[src/rtl/div_clz_radix2_pkg.sv]
`default_nettype none
// ------------------------------------------------------------------
// div_clz_radix2_pkg : shared types for the CLZ-skipping divider
// rev 1.0
// ------------------------------------------------------------------
package div_clz_radix2_pkg;

  localparam int c_DEFAULT_DATA_WIDTH = 32;

  typedef enum logic [0:0] {
    ST_IDLE = 1'b0,
    ST_RUN  = 1'b1
  } div_state_e;

endpackage
`default_nettype wire

[src/rtl/div_clz_radix2_step.sv]
`default_nettype none
// ------------------------------------------------------------------
// div_clz_radix2_step : one restoring compare/subtract/shift iteration
// rev 1.0
// ------------------------------------------------------------------
module div_clz_radix2_step
  import div_clz_radix2_pkg::*;
#(
  parameter int DATA_WIDTH = c_DEFAULT_DATA_WIDTH
) (
  input  logic [DATA_WIDTH-1:0] i_rem,
  input  logic [DATA_WIDTH-1:0] i_d,
  input  logic [DATA_WIDTH-1:0] i_q,
  output logic [DATA_WIDTH-1:0] o_rem,
  output logic [DATA_WIDTH-1:0] o_d,
  output logic [DATA_WIDTH-1:0] o_q
);

  logic w_ge;

  assign w_ge  = (i_rem >= i_d);
  assign o_rem = w_ge ? (i_rem - i_d) : i_rem;
  assign o_q   = {i_q[DATA_WIDTH-2:0], w_ge};
  assign o_d   = i_d >> 1;

endmodule
`default_nettype wire

[src/rtl/div_clz_radix2.sv]
`default_nettype none
// ------------------------------------------------------------------
// div_clz_radix2 : radix-2 restoring unsigned divider, CLZ-aligned start
// rev 1.0
// ------------------------------------------------------------------
module div_clz_radix2
  import div_clz_radix2_pkg::*;
#(
  parameter int DATA_WIDTH = c_DEFAULT_DATA_WIDTH,
  parameter int CLZW       = $clog2(DATA_WIDTH)
) (
  input  logic                  clk,
  input  logic                  rst_n,
  input  logic                  i_start,
  input  logic [DATA_WIDTH-1:0] i_dividend,
  input  logic [CLZW-1:0]       i_dividend_clz,
  input  logic [DATA_WIDTH-1:0] i_divisor,
  input  logic [CLZW-1:0]       i_divisor_clz,
  input  logic                  i_divisor_is_zero,
  output logic [DATA_WIDTH-1:0] o_quotient,
  output logic [DATA_WIDTH-1:0] o_remainder,
  output logic                  o_done
);

  div_state_e            r_state;
  logic [CLZW-1:0]       r_cnt;
  logic [DATA_WIDTH-1:0] r_rem;
  logic [DATA_WIDTH-1:0] r_d;
  logic [DATA_WIDTH-1:0] r_q;

  logic [DATA_WIDTH-1:0] w_rem_nxt;
  logic [DATA_WIDTH-1:0] w_d_nxt;
  logic [DATA_WIDTH-1:0] w_q_nxt;
  logic [CLZW-1:0]       w_shift;
  logic                  w_early;

  // Divisor with fewer leading zeros than the dividend cannot fit even once.
  assign w_early = i_divisor_is_zero || (i_dividend == '0) ||
                   (i_divisor_clz < i_dividend_clz);
  assign w_shift = i_divisor_clz - i_dividend_clz;

  div_clz_radix2_step #(
    .DATA_WIDTH (DATA_WIDTH)
  ) u_step (
    .i_rem (r_rem),
    .i_d   (r_d),
    .i_q   (r_q),
    .o_rem (w_rem_nxt),
    .o_d   (w_d_nxt),
    .o_q   (w_q_nxt)
  );

  always_ff @(posedge clk or negedge rst_n) begin
    if (!rst_n) begin
      r_state     <= ST_IDLE;
      r_cnt       <= '0;
      r_rem       <= '0;
      r_d         <= '0;
      r_q         <= '0;
      o_quotient  <= '0;
      o_remainder <= '0;
      o_done      <= 1'b0;
    end else begin
      o_done <= 1'b0;

      if (r_state == ST_RUN) begin
        r_rem <= w_rem_nxt;
        r_d   <= w_d_nxt;
        r_q   <= w_q_nxt;
        r_cnt <= r_cnt - CLZW'(1);
        if (r_cnt == '0) begin
          o_quotient  <= w_q_nxt;
          o_remainder <= w_rem_nxt;
          o_done      <= 1'b1;
          r_state     <= ST_IDLE;
        end
      end

      // A new request overrides any iteration in flight.
      if (i_start) begin
        if (w_early) begin
          o_quotient  <= i_divisor_is_zero ? '1 : '0;
          o_remainder <= i_divisor_is_zero ? i_dividend :
                         ((i_dividend == '0) ? '0 : i_dividend);
          o_done      <= 1'b1;
          r_state     <= ST_IDLE;
        end else begin
          r_rem   <= i_dividend;
          r_d     <= i_divisor << w_shift;
          r_q     <= '0;
          r_cnt   <= w_shift;
          r_state <= ST_RUN;
        end
      end
    end
  end

endmodule
`default_nettype wire
[config.mk]
export PLATFORM = ihp-sg13g2
export DESIGN_NAME = div_clz_radix2
export DESIGN_NICKNAME = d
export VERILOG_FILES = /design/src/rtl/div_clz_radix2_pkg.sv /design/src/rtl/div_clz_radix2_step.sv /design/src/rtl/div_clz_radix2.sv
export SDC_FILE = /design/constraint.sdc
export NUM_CORES = 1
export LEC_CHECK = 0
export ABC_AREA = 1
export BUFFER_PORTS_ARGS = -buffer_cell sg13g2_buf_2
export CAP_MARGIN = 0
export CORE_MARGIN = 20
export CORE_UTILIZATION = 36
export DETAILED_ROUTE_END_ITERATION = 8
export REMOVE_ABC_BUFFERS = 1
export SLEW_MARGIN = 20
export SYNTH_ARGS = -nofsm -noshare
export SYNTH_HDL_FRONTEND = slang
export SYNTH_SLANG_ARGS = --single-unit
[constraint.sdc]
create_clock -name clk -period 2.7 [get_ports clk]
set_input_delay 0.405 -clock clk [delete_from_list [all_inputs] [get_ports clk]]
set_output_delay 0.405 -clock clk [all_outputs]
set_load 0.01 [all_outputs]
=== Yosys cells after proc, flatten, opt, wreduce, memory -nomap -nowiden ===
Cells that the tools add are included.

* Add/sub/neg operators: 3
* Order comparisons: 2
* Shift-type cells: 1
* Multiplexer cells: 32
* Reduce and logical (&&, ||, !) cells: 4

{| class="wikitable"
|+ Operator list
! kind !! number
|-
| 2-to-1 mux 32 bit || 21
|-
| greater-or-equal comparator 32 bit || 1
|-
| logical NOT 32 bit || 1
|-
| left shift 32 x 5 -> 32 bit || 1
|-
| subtractor 32 bit || 1
|-
| 2-to-1 mux 5 bit || 3
|-
| 2-to-1 mux 1 bit || 8
|-
| logical NOT 5 bit || 1
|-
| < comparator 5 bit || 1
|-
| subtractor 5 x 1 -> 5 bit, second input constant || 1
|-
| subtractor 5 bit || 1
|-
| logical OR 1 bit || 2
|}

* Register bits: 167
* Input port bits: 78
* Word-level logic and storage cells: 50

=== Logic depth before layout (Yosys ltp) ===
Gate-level depths: netlist of run 1.

* Depth after elaboration: 6
* Depth in mapped cells: 40

=== Hierarchy ===
From an unflattened synthesis of run 1, not the netlist that was laid out.

* Cell total of the unflattened synthesis: 1873
* Area, all modules: 22469.4 µm²

{| class="wikitable"
|+ Modules (own cells, without submodules)
! module !! times used !! cells an instance !! area each (µm²)
|-
| div_clz_radix2 || 1 || 1457 || 18857.1
|-
| div_clz_radix2_step || 1 || 416 || 3612.3
|}

=== Worst setup path after synthesis of run 1 ===
OpenSTA, ideal clock, no wires.

* Kind: register to register
* From: register r_rem[1]
* To: register o_remainder[22]
* Setup time: 121 ps
* Data arrival time: 2325 ps
* Data required time: 2579 ps
* Setup slack: 254 ps
* Cell stages (with the launch flop): 41
* Path buffers: 2
* Clock period less this slack: 2446 ps
* Cells stage by stage: dfrbpq_1 > inv_2 > nand2_2 > a21oi_2 > nand2_2 > nand3_1 > nand2_2 > nand2_1 > nand2_2 > nand3_1 > nand2_2 > nand3_1 > nand2_2 > nand2_1 > nand2_2 > nand2_2 > nand2_2 > nand2_1 > [5 not listed] > nand2_2 > nand2_2 > nand2_1 > nand2_2 > nand2_2 > nand2_2 > nand2_1 > nand2_2 > nand2_2 > nand2_2 > nand2_2 > nand2_2 > buf_16 > buf_8 > nand2_1 > nand2_2 > nand3_1 > a21oi_2

* Longest elaborated chain between the ends: 6
* Elaborated cells on any way between the ends: 7
* Those cells by class: add/sub: 1; order compare: 1; mux: 5

{| class="wikitable"
|+ RTL lines
! what !! RTL line !! RTL
|-
| start: declaration || div_clz_radix2.sv:27 || <nowiki>logic [DATA_WIDTH-1:0] r_rem;</nowiki>
|-
| start signal: assignment || div_clz_radix2.sv:67 || <nowiki>r_rem <= w_rem_nxt;</nowiki>
|-
| start signal: assignment || div_clz_radix2.sv:88 || <nowiki>r_rem <= i_dividend;</nowiki>
|-
| subtractor 32 bit / greater-or-equal comparator 32 bit (equally long branches) || div_clz_radix2_step.sv:22, div_clz_radix2_step.sv:21 ||
|-
| 2-to-1 mux 32 bit * || div_clz_radix2_step.sv:22 || <nowiki>assign o_rem = w_ge ? (i_rem - i_d) : i_rem;</nowiki>
|-
| 2-to-1 mux 32 bit * || div_clz_radix2.sv:71 || <nowiki>if (r_cnt == '0) begin</nowiki>
|-
| 2-to-1 mux 32 bit * || div_clz_radix2.sv:66 || <nowiki>if (r_state == ST_RUN) begin</nowiki>
|-
| 2-to-1 mux 32 bit || div_clz_radix2.sv:81 || <nowiki>if (w_early) begin</nowiki>
|-
| 2-to-1 mux 32 bit * || div_clz_radix2.sv:80 || <nowiki>if (i_start) begin</nowiki>
|-
| end signal: assignment || div_clz_radix2.sv:73 || <nowiki>o_remainder <= w_rem_nxt;</nowiki>
|-
| end signal: assignment || div_clz_radix2.sv:83 || <nowiki>o_remainder <= i_divisor_is_zero ? i_dividend :</nowiki>
|-
| end: declaration || div_clz_radix2.sv:21 || <nowiki>output logic [DATA_WIDTH-1:0] o_remainder,</nowiki>
|}

Mark *: on every way between the ends. The rest lies on a longest branch, timed or not.

=== Worst setup path in the final report of run 1 ===
* From: register r_rem[0]
* To: register o_remainder[17]

The elaborated chain is that of the path after synthesis.

==> key figures, run 1 <==
Placement
  – DP Wirelength: 37220 µm
  – GPL Wtd Cong: 0.5372
  – IO Port Bufs: 142
  – Placed Cells: 1679

Worst setup path
  – Critical path launch point type: flip-flop
  – Required time worst endpoint: 2.94 ns
  – Largest stage delay on the critical path: 0.19 ns
  – Worst Path Class, Setup: reg -> reg
  – R2r startpoint: r_rem[0]
  – Worst path slowest cell: dfrbpq_2
  – Most numerous cell on the critical path: nand2_2
  – Crit end category: flip-flop
  – Worst-path fanout max: 8
  – CP startpoint: r_rem[0]
  – CP arrival: 2.93 ns

Power and ir drop
  – Clock group share of total power: 0.205
  – Leakage power: 2036 nW
  – Switch Pwr: 4.194 mW
  – Cell internal pwr: 8.419 mW
  – Sequential share of power: 0.370
  – Comb pwr share: 0.426
  – Sw frac: 0.3325
  – PnR Total Power: 12.62 mW
  – Pwr Density: 531.4 nW/µm²
  – Max VDD drop: 0.01211 V

Run status
  – Status: finished with violations
  – Failing checks: fanout limit

Clock tree
  – Clock tree from TritonCTS: done
  – CTS Sinks: 166
  – CTS Hold Bufs: 0
  – H-tree level count: 5
  – Worst skew pair latency: 0.38 ns
  – Clk slew on worst S/H paths: 0.03 ns
  – Clock Tree Root: buf_8
  – Longest Clk Path Bufs: 3
  – Cts bufs inserted: 49

Drt
  – Routed wl Metal4: 1265 µm
  – # DRC: 0
  – Wire length on Metal2: 23650 µm
  – Metal3 wire len: 22040 µm
  – Via count: 10.80k
  – WL/cell: 26.12 µm
  – Detail Route Antenna Nets: 0
  – WL final: 46960 µm
  – Vias per std cell: 6.009
  – Initial DRC Count: 522
  – First-pass iteration count of the detailed router: 4

Floorplan
  – Initial Utilization: 0.3698
  – Die Y: 276.3 µm
  – # rows: 61
  – Io pins: 143
  – Tap Count: 0
  – Core area: 54340 µm²
  – Die outline area: 76320 µm²
  – Die Wd: 276.3 µm

Finish
  – Multi-input combinational cell area: 10090 µm²
  – Fillers: 3435
  – FF+latch area: 8139 µm²
  – Share of cells above drive strength 1: 0.1958
  – Nets: 1872
  – Area Growth Syn to Fin: 18.14%
  – Diodes inserted: 0
  – Final cell count without fillers: 1798

Synthesis
  – Avg Synthesized Cell Area: 13.83 µm²
  – Seq/Total Area, Yosys: 0.4047
  – Distinct cells, synth: 31
  – Cells after Synth: 1453
  – Synth Warn #: 1
  – Synth Register Bits: 166
  – Netlist Area Pre-Place: 20090 µm²

STA
  – Slew Limit Fails: 0
  – Final period utilization: 0.9981
  – RSZ-0062 raised after global routing: true
  – Clock skew: 0.01054 ns
  – Hold Fails Final Rpt: 0
  – Setup-failing EPs final: 0
  – Slew @ Worst Pin: 0.4167 ns
  – Max-fanout violation count: 1
  – Max-slew headroom at the worst pin: 0.8338
  – Tmin final: 2.695 ns
  – Max Freq: 0.3711 GHz

Global route
  – Initial antenna violation count: 0
  – First-pass GRT wire length: 70890 µm
  – Gr ovfl total: 0
  – Largest net degree at the start of global routing: 17
  – Number of global-route vias before repair: 10.87k
  – Overall global routing resource usage: 0.07766

Worst hold path
  – Hold Path Origin: i_dividend[13]
  – Hold Crit Class: in -> reg

Flow run
  – Max Cap Viol: 0
[logic make-up after synthesis]
kind of cell,after synthesis,synth area share
XOR/XNOR,37,0.02673
AO/OA/AOI/OAI,455,0.2154
flip-flops,166,0.4047
multiplexers,10,0.009030
AND/OR/NAND/NOR,590,0.2419
buffers and inverters,195,0.1022
[stage by stage]
| step | instance area (µm²) | hold WS (ns) | worst slack (ns) | TNS (ns) | utilization |
|---|---|---|---|---|---|
| after floorplan | 18640 | 0.2769 | -1.476 | -69.79 | - |
| after global placement | 21330 | 0.2874 | 0.02281 | 0 | 0.3924 |
| after detailed placement | 21330 | 0.2947 | -0.06051 | -0.3934 | 0.3924 |
| after CTS | 22900 | 0.1928 | -0.006810 | -0.01883 | 0.4214 |
| after global routing | 23740 | 0.2051 | -0.2059 | -7.416 | 0.4368 |
| final | 23740 | 0.2322 | 0.005088 | 0 | 0.4368 |
[repair_timing]
action / in CTS / in global routing
setup endpoints to repair: 18 / 66
resized for setup: 4 / 62
setup buffers: 2 / 92
pin swaps: 2 / 26
[state kept, by name (all words and copies together), names as in the netlist]
name / count
r_q: 31
o_done: 1
r_rem: 32
o_remainder: 32
r_state: 1
o_quotient: 32
r_cnt: 5
r_d: 32
[area by class of cell]
cell class,instances,share of cell area
clock buffer,49,0.06336
clock inverter,6,0.001376
inverter,103,0.02537
multi-input combinational,1092,0.4249
sequential,166,0.3429
timing repair buffer,382,0.1421
[power by group through the flow]
stage          clock [mW]  sequential (mW)  combinational, mW
2_1_floorplan           0             4.59               3.07
3_3_place_gp            0             4.66               4.28
3_5_place_dp            0             4.67               4.33
4_1_cts              2.60             4.66               4.39
5_1_grt              2.71             4.72               5.89
6_report             2.58             4.66               5.37
[synthesized netlist by cell type]
| cell type | number | area [µm²] |
|---|---|---|
| dfrbpq_1 | 166 | 8132 |
| buf_1 | 48 | 348.4 |
| nand4_1 | 3 | 32.66 |
| and2_1 | 1 | 9.072 |
| nor2_1 | 133 | 965.3 |
| inv_1 | 94 | 511.7 |
| o21ai_1 | 203 | 1842 |
| xor2_1 | 5 | 72.58 |
| a21oi_2 | 7 | 101.6 |
| nor4_1 | 8 | 87.09 |
| nand2_1 | 238 | 1727 |
| inv_2 | 5 | 36.29 |
| nand3_1 | 51 | 462.7 |
| dlygate4sd2_1 | 2 | 29.03 |
| a221oi_1 | 12 | 174.2 |
| xnor2_1 | 32 | 464.5 |
| inv_4 | 3 | 32.66 |
| a21o_1 | 6 | 76.20 |
| inv_8 | 1 | 18.14 |
| nor2_2 | 3 | 32.66 |
| nor4_2 | 1 | 21.77 |
| nor2b_1 | 21 | 190.5 |
| nand2b_1 | 59 | 535.2 |
| buf_16 | 4 | 181.4 |
| nand3b_1 | 1 | 12.70 |
| buf_8 | 38 | 896.3 |
| nand2_2 | 68 | 740.3 |
| nand2b_2 | 3 | 43.55 |
| mux2_1 | 10 | 181.4 |
| a22oi_1 | 42 | 455.6 |
| a21oi_1 | 185 | 1678 |
[path summary, 6_finish.rpt]
kind,end,slack (ns),cells after the start
min in group asynchronous,r_q[4],0.43,2
worst min-delay path,o_remainder[13],0.23,3
max in group asynchronous,r_d[8],1.67,4
worst max register to register,o_remainder[17],0.005,40
worst min register to register,r_q[4],0.30,2
worst max-delay path,o_remainder[17],0.005,40
[worst max-delay path: cells and delay by family (launching register included)]
kind | cells | cell delay, ns
flops | 1 | 0.19
buf+inv | 4 | 0.31
compound gates | 3 | 0.30
simple gates | 33 | 1.76
[metal layers]
layer / part of all wire / vias up / track usage
Metal5: 0 / - / 0
Metal4: 0.027 / 0 / 0.0005613
Metal3: 0.47 / 215 / 0.1333
Metal2: 0.50 / 4923 / 0.1814
Metal1: - / 5666 / -
[cells in the final DEF (no fill, tap or decap), drive strengths merged]
master and instances:
nand3 51, nand2 306, inv 109, dfrbpq 166, nand4 3, xor2 5, a21oi 192, nand2b 62
a22oi 42, mux2 10, nor2b 21, and2 1, a221oi 12, nor2 136, xnor2 32, a21o 6
nor4 9, o21ai 203, nand3b 1, buf 431
Note: power is estimated with default switching activity, not from simulation.
==> run 2, diff against run 1 <==
SYNTH_HIERARCHICAL = 1   (was unset)
==> run 2 against run 1 <==
Against the previous run: the flow finishes with violations (fanout limit, setup timing); worst setup slack worse by 0.45 ns; clock skew is 0.017 ns higher; maximum frequency is 14% lower; final area is 11% higher; largest power group unchanged.
==> key figures, run 2 <==
STA
  – Setup slack after layout: -0.4472 ns
  – Slew Limit Fails: 0
  – RSZ-0062 raised after global routing: true
  – Final period utilization: 1.166
  – Worst hold slack: 0.1857 ns
  – Setup TNS: -23.23 ns
  – Max-fanout violation count: 1
  – Max Freq: 0.3177 GHz
  – Clock skew: 0.02733 ns
  – Setup-failing EPs final: 66
  – Hold Fails Final Rpt: 0
  – Slew @ Worst Pin: 0.5985 ns
  – Max-slew headroom at the worst pin: 0.7613
  – Tmin final: 3.147 ns

Clock tree
  – CTS Hold Bufs: 0
  – Clock Tree Root: buf_8
  – Clock tree from TritonCTS: done
  – Worst skew pair latency: 0.39 ns
  – CTS Sinks: 166
  – Clk slew on worst S/H paths: 0.03 ns
  – Longest Clk Path Bufs: 3
  – H-tree level count: 5
  – Cts bufs inserted: 49

Global route
  – Largest net degree at the start of global routing: 17
  – Overall global routing resource usage: 0.07695
  – Number of global-route vias before repair: 12.47k
  – Initial antenna violation count: 0
  – Gr ovfl total: 0
  – First-pass GRT wire length: 78410 µm

Worst setup path
  – Most numerous cell on the critical path: nand2_2
  – Critical path launch point type: flip-flop
  – Worst Path Class, Setup: reg -> reg
  – CP arrival: 3.41 ns
  – Crit end category: flip-flop
  – Worst-path fanout max: 7
  – Largest stage delay on the critical path: 0.20 ns
  – Worst path slowest cell: dfrbpq_2
  – Reg2Reg Setup Slack: -0.45 ns
  – Required time worst endpoint: 2.97 ns

Finish
  – Final cell count without fillers: 2207
  – Diodes inserted: 0
  – Nets: 2281
  – Most frequent cells in the layout: nand2_1 (540), buf_1 (281), nand3_1 (180)
  – Area Growth Syn to Fin: 18.04%
  – Commonest non-fill, non-tap cell in the layout: nand2_1
  – Share of cells above drive strength 1: 0.1754

Floorplan
  – Tap Count: 0
  – # rows: 65
  – Core area: 61210 µm²
  – Initial Utilization: 0.3660
  – Die Y: 289.5 µm
  – Io pins: 143
  – Die outline area: 83790 µm²
  – Die Wd: 289.5 µm

Placement
  – IO Port Bufs: 142
  – GPL Wtd Cong: 0.5291
  – Placed Cells: 2077
  – DP Wirelength: 38780 µm

Synthesis
  – Synth Warn #: 4
  – Cells after Synth: 1870
  – Netlist Area Pre-Place: 22400 µm²
  – Avg Synthesized Cell Area: 11.98 µm²

Flow run
  – Max Cap Viol: 0

Run status
  – Failing checks: fanout limit, setup timing
  – Status: finished with violations

Drt
  – Vias per std cell: 5.640
  – WL final: 49450 µm
  – # DRC: 0
  – WL/cell: 22.40 µm
  – Initial DRC Count: 562
  – Via count: 12.45k
  – Detail Route Antenna Nets: 0
  – First-pass iteration count of the detailed router: 4

Power and ir drop
  – Pwr Density: 491.8 nW/µm²
  – Max VDD drop: 0.01488 V
  – Leakage power: 2310 nW

Worst hold path
  – Hold Crit Class: in -> reg
==> run 2: area by class of cell <==
class / instances / area [µm²]
Clock buffer: 49 / 1504
Multi-Input combinational cell: 1386 / 12000
Clock inverter: 6 / 32.66
Sequential cell: 166 / 8139
Timing Repair Buffer: 455 / 3964
Tie cell: 1 / 7.258
Fill cell: 3885 / 34760
Inverter: 144 / 796.5
==> run 2: final timing paths <==
path / start / end / cells after the start
max in group asynchronous: rst_n / r_d[3] / 4
hold reg to reg: r_rem[22] / r_rem[22] / 2
min in group asynchronous: rst_n / o_remainder[3] / 1
setup / recovery: r_d[2] / o_remainder[0] / 40
setup reg to reg: r_d[2] / o_remainder[0] / 40
hold / removal: i_start / r_state / 2
==> run 2: stage by stage <==
| stage | utilization | total power, mW | area (µm²) | setup WS [ns] |
|---|---|---|---|---|
| 5_1_grt | 0.4320 | 13.83 | 26440 | -0.6853 |
| 6_report | 0.4320 | 13.01 | 26440 | -0.4472 |
| 3_5_place_dp | 0.3870 | 9.001 | 23690 | -0.2517 |
| 2_1_floorplan | - | 7.503 | 20580 | -2.060 |
| 3_3_place_gp | 0.3870 | 8.912 | 23690 | -0.1741 |
| 4_1_cts | 0.4240 | 12.31 | 25960 | -0.1921 |
==> run 2: worst max-delay path, delay by kind of cell (launching register included) <==
family          cells  cell delay [ns]
compound gates      2             0.19
simple gates       32             2.04
flops               1             0.20
xor+xnor            2             0.21
buf+inv             4             0.37
==> run 2: repair_timing <==
| action | in CTS | in global routing |
|---|---|---|
| gates resized for setup | 36 | 95 |
| pin swaps | 47 | 30 |
| endpoints found under the setup margin | 66 | 66 |
| setup buffers | 75 | 18 |
==> run 2: power breakdown <==
group          total [mW]  switching [mW]  internal, mW
registers            4.59           0.338          4.25
clock network        2.61           0.840          1.76
logic                5.81            3.08          2.73
total                13.0            4.26          8.74
==> run 2: layer usage <==
layer | part of all wire | routed length [µm] | GRT usage | vias up
Metal2 | 0.53 | 25970 | 0.1900 | 5489
Metal1 | - | - | - | 6664
Metal3 | 0.44 | 21810 | 0.1226 | 294
Metal4 | 0.034 | 1665 | 0.002448 | 0
Metal5 | 0 | 0 | 0 | -
==> run 3, diff against run 2 <==
CORE_UTILIZATION = 55   (was 36)
PLACE_DENSITY = 0.73   (was unset)
==> run 3 against run 2 <==
Against the previous run: the flow still finishes with violations (fanout limit, setup timing); core utilization increased by 26 points; combinational power increased by 19%; maximum frequency decreased by 1.8%; global-route usage increased by 4.0 points; sequential cell count unchanged; via count increased by 7.3%; critical path depth increased by 2; hold slack improved by 0.032 ns; critical endpoint is now o_remainder[8]; largest cell class unchanged; highest routed layer is now Metal5.
==> key figures, run 3 (synthesis results as in run 2) <==
STA
  – RSZ-0062 raised after global routing: true
  – Clock skew: 0.01597 ns
  – Final period utilization: 1.187
  – Hold Fails Final Rpt: 0
  – Max-fanout violation count: 1
  – Setup slack after layout: -0.5048 ns
  – Slew @ Worst Pin: 0.4295 ns
  – Tmin final: 3.205 ns
  – Setup-failing EPs final: 66
  – Max-slew headroom at the worst pin: 0.8287
  – Max Freq: 0.3120 GHz
  – Setup TNS: -28.00 ns
  – Slew Limit Fails: 0

Clock tree
  – Clock tree from TritonCTS: done
  – Longest Clk Path Bufs: 3
  – Clock Tree Root: buf_8
  – Cts bufs inserted: 49
  – CTS Sinks: 166
  – H-tree level count: 5
  – Clk slew on worst S/H paths: 0.03 ns
  – CTS Hold Bufs: 0
  – Worst skew pair latency: 0.38 ns

Placement
  – GPL Wtd Cong: 0.5346
  – IO Port Bufs: 142
  – Dpl ws: -0.4216 ns
  – DP Wirelength: 36450 µm

Worst hold path
  – Hold Crit Class: in -> reg
  – Hold Path Origin: i_start
  – Hold path depth: 2

Finish
  – Nets: 2369
  – Most frequent cells in the layout: nand2_1 (531), buf_1 (374), nand3_1 (180)
  – Commonest non-fill, non-tap cell in the layout: nand2_1
  – Diodes inserted: 0
  – Area Growth Syn to Fin: 21.91%
  – Share of cells above drive strength 1: 0.1752
  – Util after Layout: 0.6892

Worst setup path
  – Worst Path Class, Setup: reg -> reg
  – Worst-path fanout max: 8
  – CP arrival: 3.46 ns
  – Largest stage delay on the critical path: 0.20 ns
  – Critical path launch point type: flip-flop
  – Worst path slowest cell: dfrbpq_2
  – Most numerous cell on the critical path: nand2_2
  – R2r startpoint: r_d[2]
  – R2r worst-path depth: 42
  – Required time worst endpoint: 2.96 ns
  – Crit end category: flip-flop
  – CP startpoint: r_d[2]
  – Reg2Reg Setup Slack: -0.50 ns

Power and ir drop
  – Pwr Density: 516.3 nW/µm²
  – Leakage power: 943.8 nW
  – Max VDD drop: 0.02706 V

Global route
  – Gr ovfl total: 0
  – First-pass GRT wire length: 82680 µm
  – Largest net degree at the start of global routing: 17
  – Number of global-route vias before repair: 13.22k
  – Overall global routing resource usage: 0.1165
  – Initial antenna violation count: 0

Drt
  – Detail Route Antenna Nets: 0
  – # DRC: 0
  – Via count: 13.36k
  – WL/cell: 22.47 µm
  – First-pass iteration count of the detailed router: 5
  – Vias per std cell: 5.820
  – Initial DRC Count: 780
  – WL final: 51560 µm

Floorplan
  – # rows: 52
  – Io pins: 143
  – Core area: 39630 µm²
  – Die Wd: 241.8 µm
  – Initial Utilization: 0.5654
  – Die Y: 241.8 µm
  – Die outline area: 58480 µm²
  – Tap Count: 0

Run status
  – Status: finished with violations
  – Failing checks: fanout limit, setup timing

Flow run
  – Max Cap Viol: 0
-- run 3: cell count changes in the layout (fill, tap and decap cells not counted), moves of 6 or more --
cell,previous run,this run
buf_1,281,374
nand2_1,540,531
nand2_2,110,119
nor2_1,134,127
nor2_2,22,29
buf_16,21,27
buf_2,157,151
-- run 3: area by class of cell --
class / instances / area (µm²)
inverters: 144 / 802.0
repair buffers: 543 / 4748
clock inverters: 6 / 32.66
clock buffers: 49 / 1504
flip-flops and latches: 166 / 8138
fillers: 2019 / 12310
tie cells: 1 / 7.258
multi-input cells: 1386 / 12080
-- run 3: layer usage --
| metal | GRT usage | routed length (µm) | up-vias |
|---|---|---|---|
| Metal5 | 0 | 73 | - |
| Metal4 | 0.008963 | 3185 | 8 |
| Metal3 | 0.1778 | 22050 | 535 |
| Metal2 | 0.2925 | 26250 | 5977 |
| Metal1 | - | - | 6837 |
-- run 3: critical path: cells and delay by family (launching register included) --
| family | cells | cell delay (ns) |
|---|---|---|
| DFF | 1 | 0.20 |
| and+or+nand+nor | 31 | 1.98 |
| buffers and inverters | 6 | 0.46 |
| AOI/OAI and AO/OA | 5 | 0.45 |
-- run 3: power by group --
group	total [mW]	internal, mW	switching (mW)
Clock	2.62	1.76	0.851
Combinational	6.89	3.35	3.54
Sequential	4.60	4.25	0.349
-- run 3: per-stage QoR --
stage          total power [mW]  std cells  cell area, µm²  hold WS [ns]
6_report                  14.10       2295           27310        0.2173
5_1_grt                   14.94       2295           27310        0.2061
4_1_cts                   13.03       2302           26760        0.2042
3_5_place_dp              8.993       2093           23770        0.2838
3_3_place_gp              8.907       2091           23760        0.2815
2_1_floorplan             7.503       1697           20580        0.2714
-- run 3: path summary, 6_finish.rpt --
check / end
min reg2reg: o_remainder[5]
min: r_state
max in group asynchronous: o_remainder[6]
max reg2reg: o_remainder[8]
max: o_remainder[8]
min in group asynchronous: r_q[17]
-- run 3: timing repair --
action                                  in CTS  in global routing
setup buffers                              163                 17
pin swaps                                   47                 27
resized for setup                           55                102
endpoints found under the setup margin      66                 66
